--- src/rtl/axis_pixel_bridge.sv ---
// Pixel-stream to AXI4-Stream video bridge with FIFO, generated tlast, overflow resync and status.
// Optional AXIS_FRAME_CNT_EN adds o_frame_cnt, a wrapping count of accepted start-of-frame beats.
module axis_pixel_bridge #(
    parameter int unsigned COMP_W      = 8,
    parameter int unsigned FIFO_DEPTH  = 16,
    parameter int unsigned LINE_PIXELS = 640
) (
    input  logic                            aclk,
    input  logic                            aresetn,
    input  logic [COMP_W-1:0]               i_r,
    input  logic [COMP_W-1:0]               i_g,
    input  logic [COMP_W-1:0]               i_b,
    input  logic                            i_valid,
    input  logic                            i_sof,
    input  logic                            i_eol,
    input  logic                            i_fmt,
    input  logic                            i_clear,
    output logic [3*COMP_W-1:0]             tdata,
    output logic                            tvalid,
    input  logic                            tready,
    output logic                            tlast,
    output logic                            tuser,
    output logic                            o_overflow,
    output logic                            o_line_err,
    output logic [15:0]                     o_drop_cnt,
`ifdef AXIS_FRAME_CNT_EN
    output logic [15:0]                     o_frame_cnt,
`endif
    output logic [$clog2(FIFO_DEPTH):0]     o_fifo_level
);

    localparam int unsigned DW = 3 * COMP_W;
    localparam int unsigned AW = $clog2(FIFO_DEPTH);
    localparam int unsigned LW = AW + 1;
    localparam int unsigned EW = DW + 2;
    localparam int unsigned CW = $clog2(LINE_PIXELS + 1);

    typedef enum logic [1:0] {StIdle, StRun, StDrop} state_e;

    state_e          state_q, state_d;
    logic [LW-1:0]   level_q, level_d;
    logic [AW-1:0]   wr_ptr_q, rd_ptr_q;
    logic [EW-1:0]   mem_q [FIFO_DEPTH];
    logic            wr_last_q;
    logic [CW-1:0]   col_q, col_d;
    logic            fmt_q, fmt_d;
    logic            overflow_q, overflow_d;
    logic            line_err_q, line_err_d;
    logic [15:0]     drop_cnt_q, drop_cnt_d;
    logic [DW-1:0]   out_data_q;
    logic            out_last_q, out_user_q, out_valid_q;

    logic            full, wr_en, drop, rd_en, readable;
    logic            eff_fmt, at_end, pix_last;
    logic [CW-1:0]   col_cur;
    logic [DW-1:0]   data_pk;
    logic [EW-1:0]   wr_entry;

    assign full = (level_q == LW'(FIFO_DEPTH));

    always_comb begin
        state_d = state_q;
        wr_en   = 1'b0;
        drop    = 1'b0;
        if (i_valid) begin
            unique case (state_q)
                StIdle: begin
                    if (i_sof && !full) begin
                        wr_en   = 1'b1;
                        state_d = StRun;
                    end
                end
                StRun: begin
                    if (full) begin
                        drop    = 1'b1;
                        state_d = StDrop;
                    end else begin
                        wr_en = 1'b1;
                    end
                end
                StDrop: begin
                    if (i_sof && !full) begin
                        wr_en   = 1'b1;
                        state_d = StRun;
                    end else begin
                        drop = 1'b1;
                    end
                end
                default: state_d = StIdle;
            endcase
        end
    end

    // A sof pixel uses its own i_fmt; later pixels use the latched frame format.
    assign eff_fmt  = i_sof ? i_fmt : fmt_q;
    assign data_pk  = eff_fmt ? {i_r, i_g, i_b} : {i_r, i_b, i_g};
    assign col_cur  = i_sof ? '0 : col_q;
    assign at_end   = (col_cur == CW'(LINE_PIXELS - 1));
    assign pix_last = i_eol | at_end;
    assign wr_entry = {i_sof, pix_last, data_pk};

    always_comb begin
        col_d      = col_q;
        fmt_d      = fmt_q;
        overflow_d = i_clear ? 1'b0 : overflow_q;
        line_err_d = i_clear ? 1'b0 : line_err_q;
        drop_cnt_d = i_clear ? 16'd0 : drop_cnt_q;
        if (wr_en) begin
            col_d = pix_last ? '0 : col_cur + CW'(1);
            if (i_sof) fmt_d = i_fmt;
            if (i_eol && !at_end) line_err_d = 1'b1;
        end
        if (drop) begin
            if (full) overflow_d = 1'b1;
            if (drop_cnt_d != 16'hFFFF) drop_cnt_d = drop_cnt_d + 16'd1;
        end
    end

    // An entry becomes readable one cycle after its write, keeping the write path off the output.
    assign readable = (level_q > LW'(wr_last_q));
    assign rd_en    = readable && (!out_valid_q || tready);
    assign level_d  = level_q + LW'(wr_en) - LW'(rd_en);

    always_ff @(posedge aclk) begin
        if (wr_en) mem_q[wr_ptr_q] <= wr_entry;
    end

    always_ff @(posedge aclk or negedge aresetn) begin
        if (!aresetn) begin
            state_q     <= StIdle;
            level_q     <= '0;
            wr_ptr_q    <= '0;
            rd_ptr_q    <= '0;
            wr_last_q   <= 1'b0;
            col_q       <= '0;
            fmt_q       <= 1'b0;
            overflow_q  <= 1'b0;
            line_err_q  <= 1'b0;
            drop_cnt_q  <= '0;
            out_data_q  <= '0;
            out_last_q  <= 1'b0;
            out_user_q  <= 1'b0;
            out_valid_q <= 1'b0;
        end else begin
            state_q    <= state_d;
            level_q    <= level_d;
            wr_last_q  <= wr_en;
            col_q      <= col_d;
            fmt_q      <= fmt_d;
            overflow_q <= overflow_d;
            line_err_q <= line_err_d;
            drop_cnt_q <= drop_cnt_d;
            if (wr_en) wr_ptr_q <= wr_ptr_q + AW'(1);
            if (rd_en) begin
                rd_ptr_q    <= rd_ptr_q + AW'(1);
                out_data_q  <= mem_q[rd_ptr_q][DW-1:0];
                out_last_q  <= mem_q[rd_ptr_q][DW];
                out_user_q  <= mem_q[rd_ptr_q][DW+1];
                out_valid_q <= 1'b1;
            end else if (tready) begin
                out_valid_q <= 1'b0;
            end
        end
    end

    assign tdata        = out_data_q;
    assign tlast        = out_last_q;
    assign tuser        = out_user_q;
    assign tvalid       = out_valid_q;
    assign o_overflow   = overflow_q;
    assign o_line_err   = line_err_q;
    assign o_drop_cnt   = drop_cnt_q;
    assign o_fifo_level = level_q;

`ifdef AXIS_FRAME_CNT_EN
    logic [15:0] frame_cnt_q;

    always_ff @(posedge aclk or negedge aresetn) begin
        if (!aresetn) begin
            frame_cnt_q <= '0;
        end else if (out_valid_q && tready && out_user_q) begin
            frame_cnt_q <= (i_clear ? 16'd0 : frame_cnt_q) + 16'd1;
        end else if (i_clear) begin
            frame_cnt_q <= '0;
        end
    end

    assign o_frame_cnt = frame_cnt_q;
`else
    // No frame counter in this build.
`endif

endmodule

--- config.mk ---
export PLATFORM = ihp-sg13g2
export DESIGN_NAME = axis_pixel_bridge
export DESIGN_NICKNAME = d
export VERILOG_FILES = /design/src/rtl/axis_pixel_bridge.sv
export SDC_FILE = /design/constraint.sdc
export NUM_CORES = 1
export LEC_CHECK = 0
export ABC_AREA = 1
export ABC_CLOCK_PERIOD_IN_PS = 3000
export BUFFER_PORTS_ARGS = -buffer_cell sg13g2_buf_4
export CORE_MARGIN = 22
export CORE_UTILIZATION = 60
export DETAILED_ROUTE_END_ITERATION = 8
export PLACE_DENSITY = 0.82
export REMOVE_ABC_BUFFERS = 1
export SETUP_SLACK_MARGIN = 0.4
export SLEW_MARGIN = 10
export SYNTH_ARGS = -nofsm -noshare
export SYNTH_HDL_FRONTEND = slang
export SYNTH_SLANG_ARGS = --single-unit
--- constraint.sdc ---
create_clock -name aclk -period 3 [get_ports aclk]
set_input_delay 0.15 -clock aclk [delete_from_list [all_inputs] [get_ports aclk]]
set_output_delay 0.15 -clock aclk [all_outputs]
set_load 0.03 [all_outputs]
==> flow_summary.yaml, run 1 <==
run_status:
  outcome: "finished with violations"
  violations: "fanout limit"
floorplan:
  die_y_um: 307
  tapcell.inserted: 0
  fp.coreArea_um2: 68500
  start_util_pct: 60.6
  die_width_um: 307
  rows: 69
  design.die.area_um2: 94300
  io_pins: 82
power:
  leakage_nw: 1530
  swShare_pct: 25.5
  clock_power_share_pct: 23.2
  switchingPower_w: 0.00642
  pwr-share-seq_pct: 53.2
  p_int_w: 0.0188
  power_frac_comb_pct: 23.6
  vdd_drop_max_uv: 10400
  p_per_area_nw_per_um2: 505
grt:
  gr-usage-all-layers_pct: 11.7
  grt_max_degree: 17
  grt-ovfl-total: 0
  grt_pass1_vias: 18400
  grt_pass1_wl_um: 131000
  antenna_found_initial: 0
logic_synthesis:
  synth.distinct_cells: 29
  avgSynthCellArea_um2: 17.9
  yosys-top-cells-count: "dfrbpq_1, o21ai_1, nand2_1, a21oi_1, mux2_1"
  synth_top_area_share_pct: 57.6
  synth_top_cell_by_area: "dfrbpq_1"
  synth-warning-count: 1
  synth.most_common_cell: "dfrbpq_1"
  ys_seq_area_share_pct: 57.6
  ys_ff_latch: 488
  synthTopCellsByArea: "dfrbpq_1, mux2_1, o21ai_1"
  netlist_area_um2: 41500
  synth_cells: 2325
  synth-main-ff-cell: "dfrbpq_1"
sta:
  fmax_ghz: 0.431
  relSlewSlack_pct: 79.2
  worst_pin_slew_ps: 522
  finClkSkew_ps: 6.57
  period_minus_slack_ps: 2320
  drv_fanout: 1
  rsz0062_at_grt: "no"
  setup_viol: 0
  setup_tns_ps: 0
  drv_slew: 0
  hold_viol_final: 0
  fin_crit_sh_pct: 77.4
drt:
  wire_per_inst_um: 28.6
  metal4_length_um: 4510
  antenna_left: 0
  vias_per_cell: 6.18
  metal3_length_um: 36200
  vias: 18400
  drtPass1Iterations: 5
  drc: 0
  first_iter_violations: 984
  metal2_length_um: 44400
  wl_um: 85100
clock_network:
  clock_sinks: 488
  cts_buffers: 78
  htree_levels: 4
  cts_root_buf: "buf_8"
  clk_pin_slew_ps: 20
  tritoncts: "done"
  cts_resized: 0
  clock_latency_ps: 400
  clock_path_buffers: 3
job:
  drv_cap: 0
finish:
  nets: 3011
  finish.instance_area_um2: 49900
  n_antenna_cell: 0
  area_growth_pct: 20.1
  regArea_um2: 23900
  final_layout_size_suffix_gt1_share_pct: 7.05
  n_fill_cell: 2833
  multi_input_area_um2: 15100
setup_path:
  worstSetupPathType: "reg2reg"
  crit_path_end_kind: "register"
  r2r_start: "o_fifo_level[1]$_DFF_PN0_"
  worstPathMaxFanout: 8
  max_stage_delay_ps: 520
  start_kind: "register"
  slowest_stage: "nand2_1"
  worstPathArrival_ps: 2600
  required_ps: 3270
  crit_path_start: "o_fifo_level[1]$_DFF_PN0_"
  cp_cell_sequence: "nor2_2 -> nand3_1 -> nand3_1 -> nand2_2 -> nand2_2 -> buf_1 -> nor3_1 -> nand2_1 -> buf_2 -> buf_1 -> nor2_1 -> a21oi_1"
min_path:
  hold_class: "in2reg"
  min_from: "i_b[7]"
place:
  dp_hpwl_um: 62400
  port_buffers: 81
  globalplace.congestion: 0.482
  placedInstanceArea_um2: 46000
==> path summary, 6_finish.rpt <==
path	to	slack, ps	cells after the start
worst max register to register	mem_q[1][10]$_DFFE_PP_	680	12
worst min register to register	mem_q[5][23]$_DFFE_PP_	290	2
max in group asynchronous	rd_ptr_q[2]$_DFFE_PN0P_	1880	5
min in group asynchronous	o_drop_cnt[11]$_DFF_PN0_	340	2
worst max-delay path	mem_q[1][10]$_DFFE_PP_	680	12
worst min-delay path	mem_q[5][7]$_DFFE_PP_	80	5
==> repair_timing <==
| item | in CTS | in global routing |
|---|---|---|
| setup buffers | 0 | 0 |
| hold endpoints to repair | 29 | 0 |
| hold buffers | 14 | 0 |
==> through the flow <==
stage	power (W)	instances	worst slack, ps	util, %	hold slack (ps)
final	0.0252	2980	678	72.8	84.5
after global routing	0.0262	2980	463	72.8	71.3
after CTS	0.0251	2980	688	72.8	39.9
after detailed placement	0.0192	2885	716	67.1	280
after global placement	0.0189	2885	815	67.1	274
after floorplan	0.0171	2525	-1550	-	231
==> logic make-up (layout without fill, tap and decap cells) <==
family / after synthesis / after routing / synth area share, %
AO/OA/AOI/OAI: 595 / 595 / 13.6
XOR/XNOR: 10 / 10 / 0.350
buffers and inverters: 344 / 584 / 6.09
flip-flops: 488 / 488 / 57.6
multiplexers: 202 / 202 / 8.83
other: 1 / 416 / 0.0175
AND/OR/NAND/NOR: 685 / 685 / 13.5
==> layout by cell type (no fill, tap or decap) <==
cell / netlist / layout
nor3_2: 5 / 5
o21ai_1: 272 / 272
xnor2_1: 8 / 8
buf_2: 54 / 9
nor2_1: 130 / 130
a221oi_1: 17 / 17
xor2_1: 2 / 2
nor2b_1: 10 / 10
a21o_1: 26 / 26
buf_1: 146 / 267
buf_4: 11 / 83
dfrbpq_1: 488 / 488
nor4_1: 1 / 1
nor3_1: 7 / 7
dlygate4sd3_1: 0 / 14
buf_8: 4 / 2
inv_2: 7 / 7
tiehi: 1 / 416
nand2b_1: 73 / 73
a22oi_1: 36 / 36
nor2_2: 8 / 8
nand3_1: 178 / 178
nand4_1: 6 / 6
a21oi_1: 242 / 242
buf_16: 0 / 80
mux2_1: 202 / 202
nand2_1: 255 / 255
a21oi_2: 2 / 2
inv_4: 2 / 2
inv_1: 120 / 120
nand2_2: 12 / 12
==> metal layers <==
| layer | up-vias | GRT usage [%] | share of wire, % |
|---|---|---|---|
| Metal5 | - | 0 | 0.0023 |
| Metal4 | 2 | 0.405 | 5.3 |
| Metal3 | 652 | 18.0 | 43 |
| Metal2 | 8575 | 29.9 | 52 |
| Metal1 | 9175 | - | - |
==> state kept, by name, summed over array words and instances (netlist names), 2 cells and up <==
register,cells
col_q,10
o_drop_cnt,16
wr_ptr_q,4
mem_q,416
rd_ptr_q,4
o_fifo_level,5
tdata,24
state_q,2
==> worst max-delay path: cells and delay by family (launching register included) <==
family	cells	cell delay, ps
DFF	1	250
and+or+nand+nor	8	1310
AOI/OAI and AO/OA	1	50
buffers and inverters	3	590
==> power by group through the flow <==
stage | Combinational (W) | Sequential [W] | Clock [W]
3_3_place_gp | 0.00556 | 0.0133 | 0
2_1_floorplan | 0.00365 | 0.0135 | 0
4_1_cts | 0.00588 | 0.0134 | 0.00585
3_5_place_dp | 0.00578 | 0.0134 | 0
6_report | 0.00595 | 0.0134 | 0.00584
5_1_grt | 0.00656 | 0.0136 | 0.00607
==> cell type report <==
type	count	area share (%)
timing repair buffer	374	6.97
tie	416	6.06
multi-input combinational	1492	30.2
inverter	129	1.46
sequential	488	48.0
clock buffer	81	7.33
Power figures use the tool's default switching activity.
==> run 2, diff against run 1 <==
--- a/config.mk
+++ b/config.mk
@@ -6,7 +6,7 @@
 export NUM_CORES = 1
 export LEC_CHECK = 0
 export ABC_AREA = 1
-export ABC_CLOCK_PERIOD_IN_PS = 3000
+export ABC_CLOCK_PERIOD_IN_PS = 2300
 export BUFFER_PORTS_ARGS = -buffer_cell sg13g2_buf_4
 export CORE_MARGIN = 22
 export CORE_UTILIZATION = 60
==> constraint.sdc (replaced) <==
create_clock -name aclk -period 2.3 [get_ports aclk]
set_input_delay 0.115 -clock aclk [delete_from_list [all_inputs] [get_ports aclk]]
set_output_delay 0.115 -clock aclk [all_outputs]
set_load 0.03 [all_outputs]
==> run 2 against run 1 <==
Register-to-register slack worse by 230 ps. Largest power group unchanged. The run still ends with fanout limit unresolved. Sequential power is 30% higher. Clock power is 31% higher. Via count is 1.9% higher. Cell count is 1.4% higher.
==> flow_summary.yaml, run 2 (synthesis gave the netlist of run 1 again) <==
run_status:
  outcome: "finished with violations"
  violations: "fanout limit"
setup_path:
  crit_path_end_kind: "register"
  max_stage_delay_ps: 240
  cp_common_cell: "nand3_1"
  required_ps: 2570
  worstSetupPathType: "reg2reg"
  worstPathMaxFanout: 8
  r2r_slack_ps: 440
  slowest_stage: "dfrbpq_1"
  worstPathArrival_ps: 2130
  start_kind: "register"
  path_buf_inv: 4
  cp_cell_sequence: "nor2_2 -> nand3_1 -> nand3_1 -> nand2_2 -> nand2_2 -> inv_1 -> nand3_1 -> nor2_1 -> buf_1 -> buf_4 -> buf_1 -> nor2_1 -> a21oi_1"
  crit_family: "simple AND/OR/NAND/NOR gates"
power:
  leakage_nw: 1500
  p_int_w: 0.0246
  pwr-share-seq_pct: 52.7
  swShare_pct: 25.7
  vdd_drop_max_uv: 14400
  p_per_area_nw_per_um2: 656
  power_frac_comb_pct: 24.3
  clock_power_share_pct: 23.1
  switchingPower_w: 0.00851
finish:
  nets: 3054
  final_common_cell: "dfrbpq_1"
  n_fill_cell: 2837
  final_layout_size_suffix_gt1_share_pct: 9.03
  largest_register_ffs: 416
  final_core_util_pct: 73.6
  fin_cells: 3023
  n_antenna_cell: 0
  layout_common_cells: "dfrbpq_1, tiehi, o21ai_1, buf_1, nand2_1"
  area_growth_pct: 21.4
  top_register: "mem_q"
sta:
  hold_viol_final: 0
  worst_pin_slew_ps: 477
  rsz0062_at_grt: "yes"
  relSlewSlack_pct: 81.0
  fmax_ghz: 0.539
  fin_crit_sh_pct: 80.7
  drv_fanout: 1
  finClkSkew_ps: 7.75
  setup_viol: 0
  period_minus_slack_ps: 1860
  drv_slew: 0
drt:
  drc: 0
  first_iter_violations: 1271
  wire_per_inst_um: 28.9
  antenna_left: 0
  vias: 18800
  vias_per_cell: 6.20
  wl_um: 87200
  drtPass1Iterations: 5
floorplan:
  die_width_um: 307
  rows: 69
  tapcell.inserted: 0
  io_pins: 82
  die_y_um: 307
  start_util_pct: 60.6
  fp.coreArea_um2: 68500
  design.die.area_um2: 94300
place:
  port_buffers: 81
  dp_hpwl_um: 63000
  dp.cells: 2913
  globalplace.congestion: 0.493
clock_network:
  cts_root_buf: "buf_8"
  tritoncts: "done"
  clock_path_buffers: 3
  htree_levels: 4
  clock_sinks: 488
  clk_pin_slew_ps: 20
  cts_buffers: 78
  clock_latency_ps: 400
grt:
  gr-usage-all-layers_pct: 12.0
  grt_util_metal4_pct: 0.610
  grt_pass1_wl_um: 134000
  grtUsagemetal3_pct: 18.3
  grt-ovfl-total: 0
  grt_pass1_vias: 18700
  antenna_found_initial: 0
  grt_max_degree: 17
  busiest_layer: "Metal2"
  grt_use_metal2_pct: 30.3
min_path:
  hold_class: "in2reg"
job:
  drv_cap: 0
[run 2: path summary, 6_finish.rpt]
kind                                            from  cells after the start                       to
max                        o_fifo_level[1]$_DFF_PN0_                     13   mem_q[3][24]$_DFFE_PP_
min                                           i_b[7]                      5   mem_q[1][15]$_DFFE_PP_
max reg2reg                o_fifo_level[1]$_DFF_PN0_                     13   mem_q[3][24]$_DFFE_PP_
min reg2reg                   mem_q[8][16]$_DFFE_PP_                      2   mem_q[8][16]$_DFFE_PP_
max in group asynchronous                    aresetn                      5     col_q[9]$_DFFE_PN0P_
min in group asynchronous                    aresetn                      2  o_drop_cnt[0]$_DFF_PN0_
[run 2: per-layer routing]
metal | up-vias | wire (µm)
Metal5 | - | 24
Metal1 | 9248 | -
Metal2 | 8738 | 45600
Metal3 | 766 | 36500
Metal4 | 4 | 5190
[run 2: power groups by stage]
stage,registers [W],logic (W),clock network (W)
after floorplan,0.0176,0.00476,0
after global placement,0.0174,0.00741,0
after detailed placement,0.0175,0.00769,0
after CTS,0.0174,0.00788,0.00764
after global routing,0.0176,0.00882,0.00793
final,0.0174,0.00803,0.00763
[run 2: area by class of cell]
class	count	area, µm²	share of cell area (%)
Clock buffer	81	3650	7.25
Multi-Input combinational cell	1492	15100	30.0
Inverter	129	729	1.45
Sequential cell	488	23900	47.4
Tie cell	416	3020	5.99
Timing Repair Buffer	417	3970	7.88
[run 2: tightest hold or removal path: cells and delay by family]
family | cells | cell delay, ps
buffers and inverters | 1 | 60
AOI/OAI and AO/OA | 2 | 140
and+or+nand+nor | 2 | 120
[run 2: per-stage QoR]
step                cell area (µm²)  setup WS (ps)  total power [W]  hold WS, ps  setup TNS [ps]
finish                        50400            445           0.0331         64.0               0
global route                  50400            305           0.0344         56.9               0
CTS                           50200            384           0.0329         36.9               0
detailed placement            46300            357           0.0252          279               0
global placement              46300            405           0.0248          275               0
floorplan                     42700          -2250           0.0223          196          -65460
[run 2: what timing repair did]
item / in CTS / in global routing
setup buffers: 0 / 13
hold buffers: 16 / 0
endpoints found under the hold margin: 33 / 0
setup endpoints to repair: 12 / 268
resized for setup: 1 / 36
pin swaps: 0 / 6
==> run 3, diff against run 2 <==
--- a/config.mk
+++ b/config.mk
@@ -6,7 +6,7 @@
 export NUM_CORES = 1
 export LEC_CHECK = 0
 export ABC_AREA = 1
-export ABC_CLOCK_PERIOD_IN_PS = 2300
+export ABC_CLOCK_PERIOD_IN_PS = 1900
 export BUFFER_PORTS_ARGS = -buffer_cell sg13g2_buf_4
 export CORE_MARGIN = 22
 export CORE_UTILIZATION = 60
==> constraint.sdc (replaced) <==
create_clock -name aclk -period 1.9 [get_ports aclk]
set_input_delay 0.095 -clock aclk [delete_from_list [all_inputs] [get_ports aclk]]
set_output_delay 0.095 -clock aclk [all_outputs]
set_load 0.03 [all_outputs]
==> run 3 against run 2 <==
The flow still finishes with violations (fanout limit). Global-route usage up 0.31 points. Clock skew up 0.69 ps. Count of clock-buffer cells in the layout unchanged. Non-clock buffer count grew 100. Sequential power up 22%. Critical path type unchanged. Largest cell class unchanged.
==> flow_summary.yaml, run 3 (synthesis gave the netlist of run 1 again) <==
grt:
  grt_max_degree: 17
  grt_pass1_wl_um: 138000
  grt_pass1_vias: 18900
  gr-usage-all-layers_pct: 12.3
  antenna_found_initial: 0
  grt-ovfl-total: 0
place:
  placedInstanceArea_um2: 46400
  globalplace.congestion: 0.491
  post-place-ws_ps: 114
  port_buffers: 81
  dp_hpwl_um: 64000
drt:
  metal3_length_um: 39400
  metal4_length_um: 10000
  vias: 20500
  drc: 0
  antenna_left: 0
  metal2_length_um: 51100
  wire_per_inst_um: 32.2
  drtPass1Iterations: 5
  highest-signal-layer: "Metal5"
  vias_per_cell: 6.57
  first_iter_violations: 1806
  wl_um: 101000
clock_network:
  htree_levels: 4
  clock_path_buffers: 3
  clock_sinks: 488
  clock_latency_ps: 410
  clk_pin_slew_ps: 30
  cts_root_buf: "buf_8"
  tritoncts: "done"
  cts_buffers: 78
setup_path:
  cp_cell_sequence: "inv_1 -> nor2_2 -> nand2_2 -> nand2_2 -> nand2_2 -> buf_4 -> inv_2 -> nand3_1 -> buf_2 -> nor2_2 -> buf_8 -> buf_2 -> buf_8 -> nor2_1 -> a21oi_1"
  start_kind: "register"
  crit_path_start: "state_q[0]$_DFFE_PN0P_"
  worstPathMaxFanout: 7
  worstSetupPathType: "reg2reg"
  worstPathArrival_ps: 1970
  max_stage_delay_ps: 200
  crit_family: "buffers and inverters"
  path_buf_inv: 7
  slowest_stage: "dfrbpq_1"
  cp_common_cell: "nand2_2"
  r2r_start: "state_q[0]$_DFFE_PN0P_"
  required_ps: 2160
  crit_path_end_kind: "register"
sta:
  period_minus_slack_ps: 1700
  fin_crit_sh_pct: 89.6
  finClkSkew_ps: 8.44
  hold_viol_final: 0
  drv_slew: 0
  worst_slack_ps: 198
  relSlewSlack_pct: 85.2
  worst_pin_slew_ps: 370
  rsz0062_at_grt: "yes"
  fmax_ghz: 0.588
  drv_fanout: 1
  setup_viol: 0
  setup_tns_ps: 0
finish:
  finish.instance_area_um2: 52800
  n_antenna_cell: 0
  layout_common_cells: "dfrbpq_1, tiehi, o21ai_1, nand2_1, a21oi_1"
  regArea_um2: 23900
  n_fill_cell: 2449
  multi_input_area_um2: 15200
  nets: 3154
  largest_register_ffs: 416
  top_register: "mem_q"
  area_growth_pct: 27.1
  final_common_cell: "dfrbpq_1"
  final_layout_size_suffix_gt1_share_pct: 14.9
floorplan:
  start_util_pct: 60.6
  die_width_um: 307
  tapcell.inserted: 0
  design.die.area_um2: 94300
  fp.coreArea_um2: 68500
  rows: 69
  io_pins: 82
  die_y_um: 307
power:
  vdd_drop_max_uv: 15200
  leakage_nw: 1460
  design_power_total_w: 0.0416
  p_per_area_nw_per_um2: 787
min_path:
  hold_class: "in2reg"
  min_from: "i_g[1]"
job:
  drv_cap: 0
run_status:
  outcome: "finished with violations"
  violations: "fanout limit"
[run 3: through the flow]
stage / cells / utilization [%] / hold slack, ps
2_1_floorplan: 2525 / - / 176
3_3_place_gp: 2919 / 67.8 / 276
3_5_place_dp: 2919 / 67.8 / 277
4_1_cts: 3056 / 75.0 / 7.64
5_1_grt: 3123 / 77.1 / 6.52
6_report: 3123 / 77.1 / 43.2
[run 3: worst register-to-register path, delay by kind of cell (launching register included)]
family          cells  stage delay [ps]
compound gates      1              100
simple gates        7              630
buf+inv             7              640
flops               1              200
[run 3: where the power goes]
part | total [W] | internal [W] | switching [W]
clock network | 0.00931 | 0.00616 | 0.00315
registers | 0.0213 | 0.0197 | 0.00159
logic | 0.0110 | 0.00457 | 0.00642
[run 3: area by class of cell]
class | instances | share of cell area [%]
flip-flops and latches | 488 | 45.3
clock buffers | 81 | 6.92
tie cells | 416 | 5.72
multi-input cells | 1492 | 28.9
inverters | 129 | 1.41
repair buffers | 517 | 11.8
[run 3: routing by layer]
layer / global-route usage (%) / vias up
Metal5: 0 / -
Metal4: 0.788 / 12
Metal3: 18.0 / 1376
Metal2: 31.9 / 9658
Metal1: - / 9462
[run 3: timing repair]
item / CTS / global route
endpoints found under the setup margin: 420 / 431
gates cloned: 0 / 0
pin swaps: 18 / 28
hold buffers: 15 / 0
resized for setup: 175 / 176
setup buffers: 41 / 67
hold endpoints to repair: 32 / 0
[run 3: final timing paths]
path,endpoint,slack [ps],cells after the start
max,mem_q[3][19]$_DFFE_PP_,200,15
min,mem_q[6][9]$_DFFE_PP_,40,4
max reg2reg,mem_q[3][19]$_DFFE_PP_,200,15
min reg2reg,mem_q[12][16]$_DFFE_PP_,290,2
max in group asynchronous,col_q[2]$_DFFE_PN0P_,940,5
min in group asynchronous,o_drop_cnt[11]$_DFF_PN0_,310,2
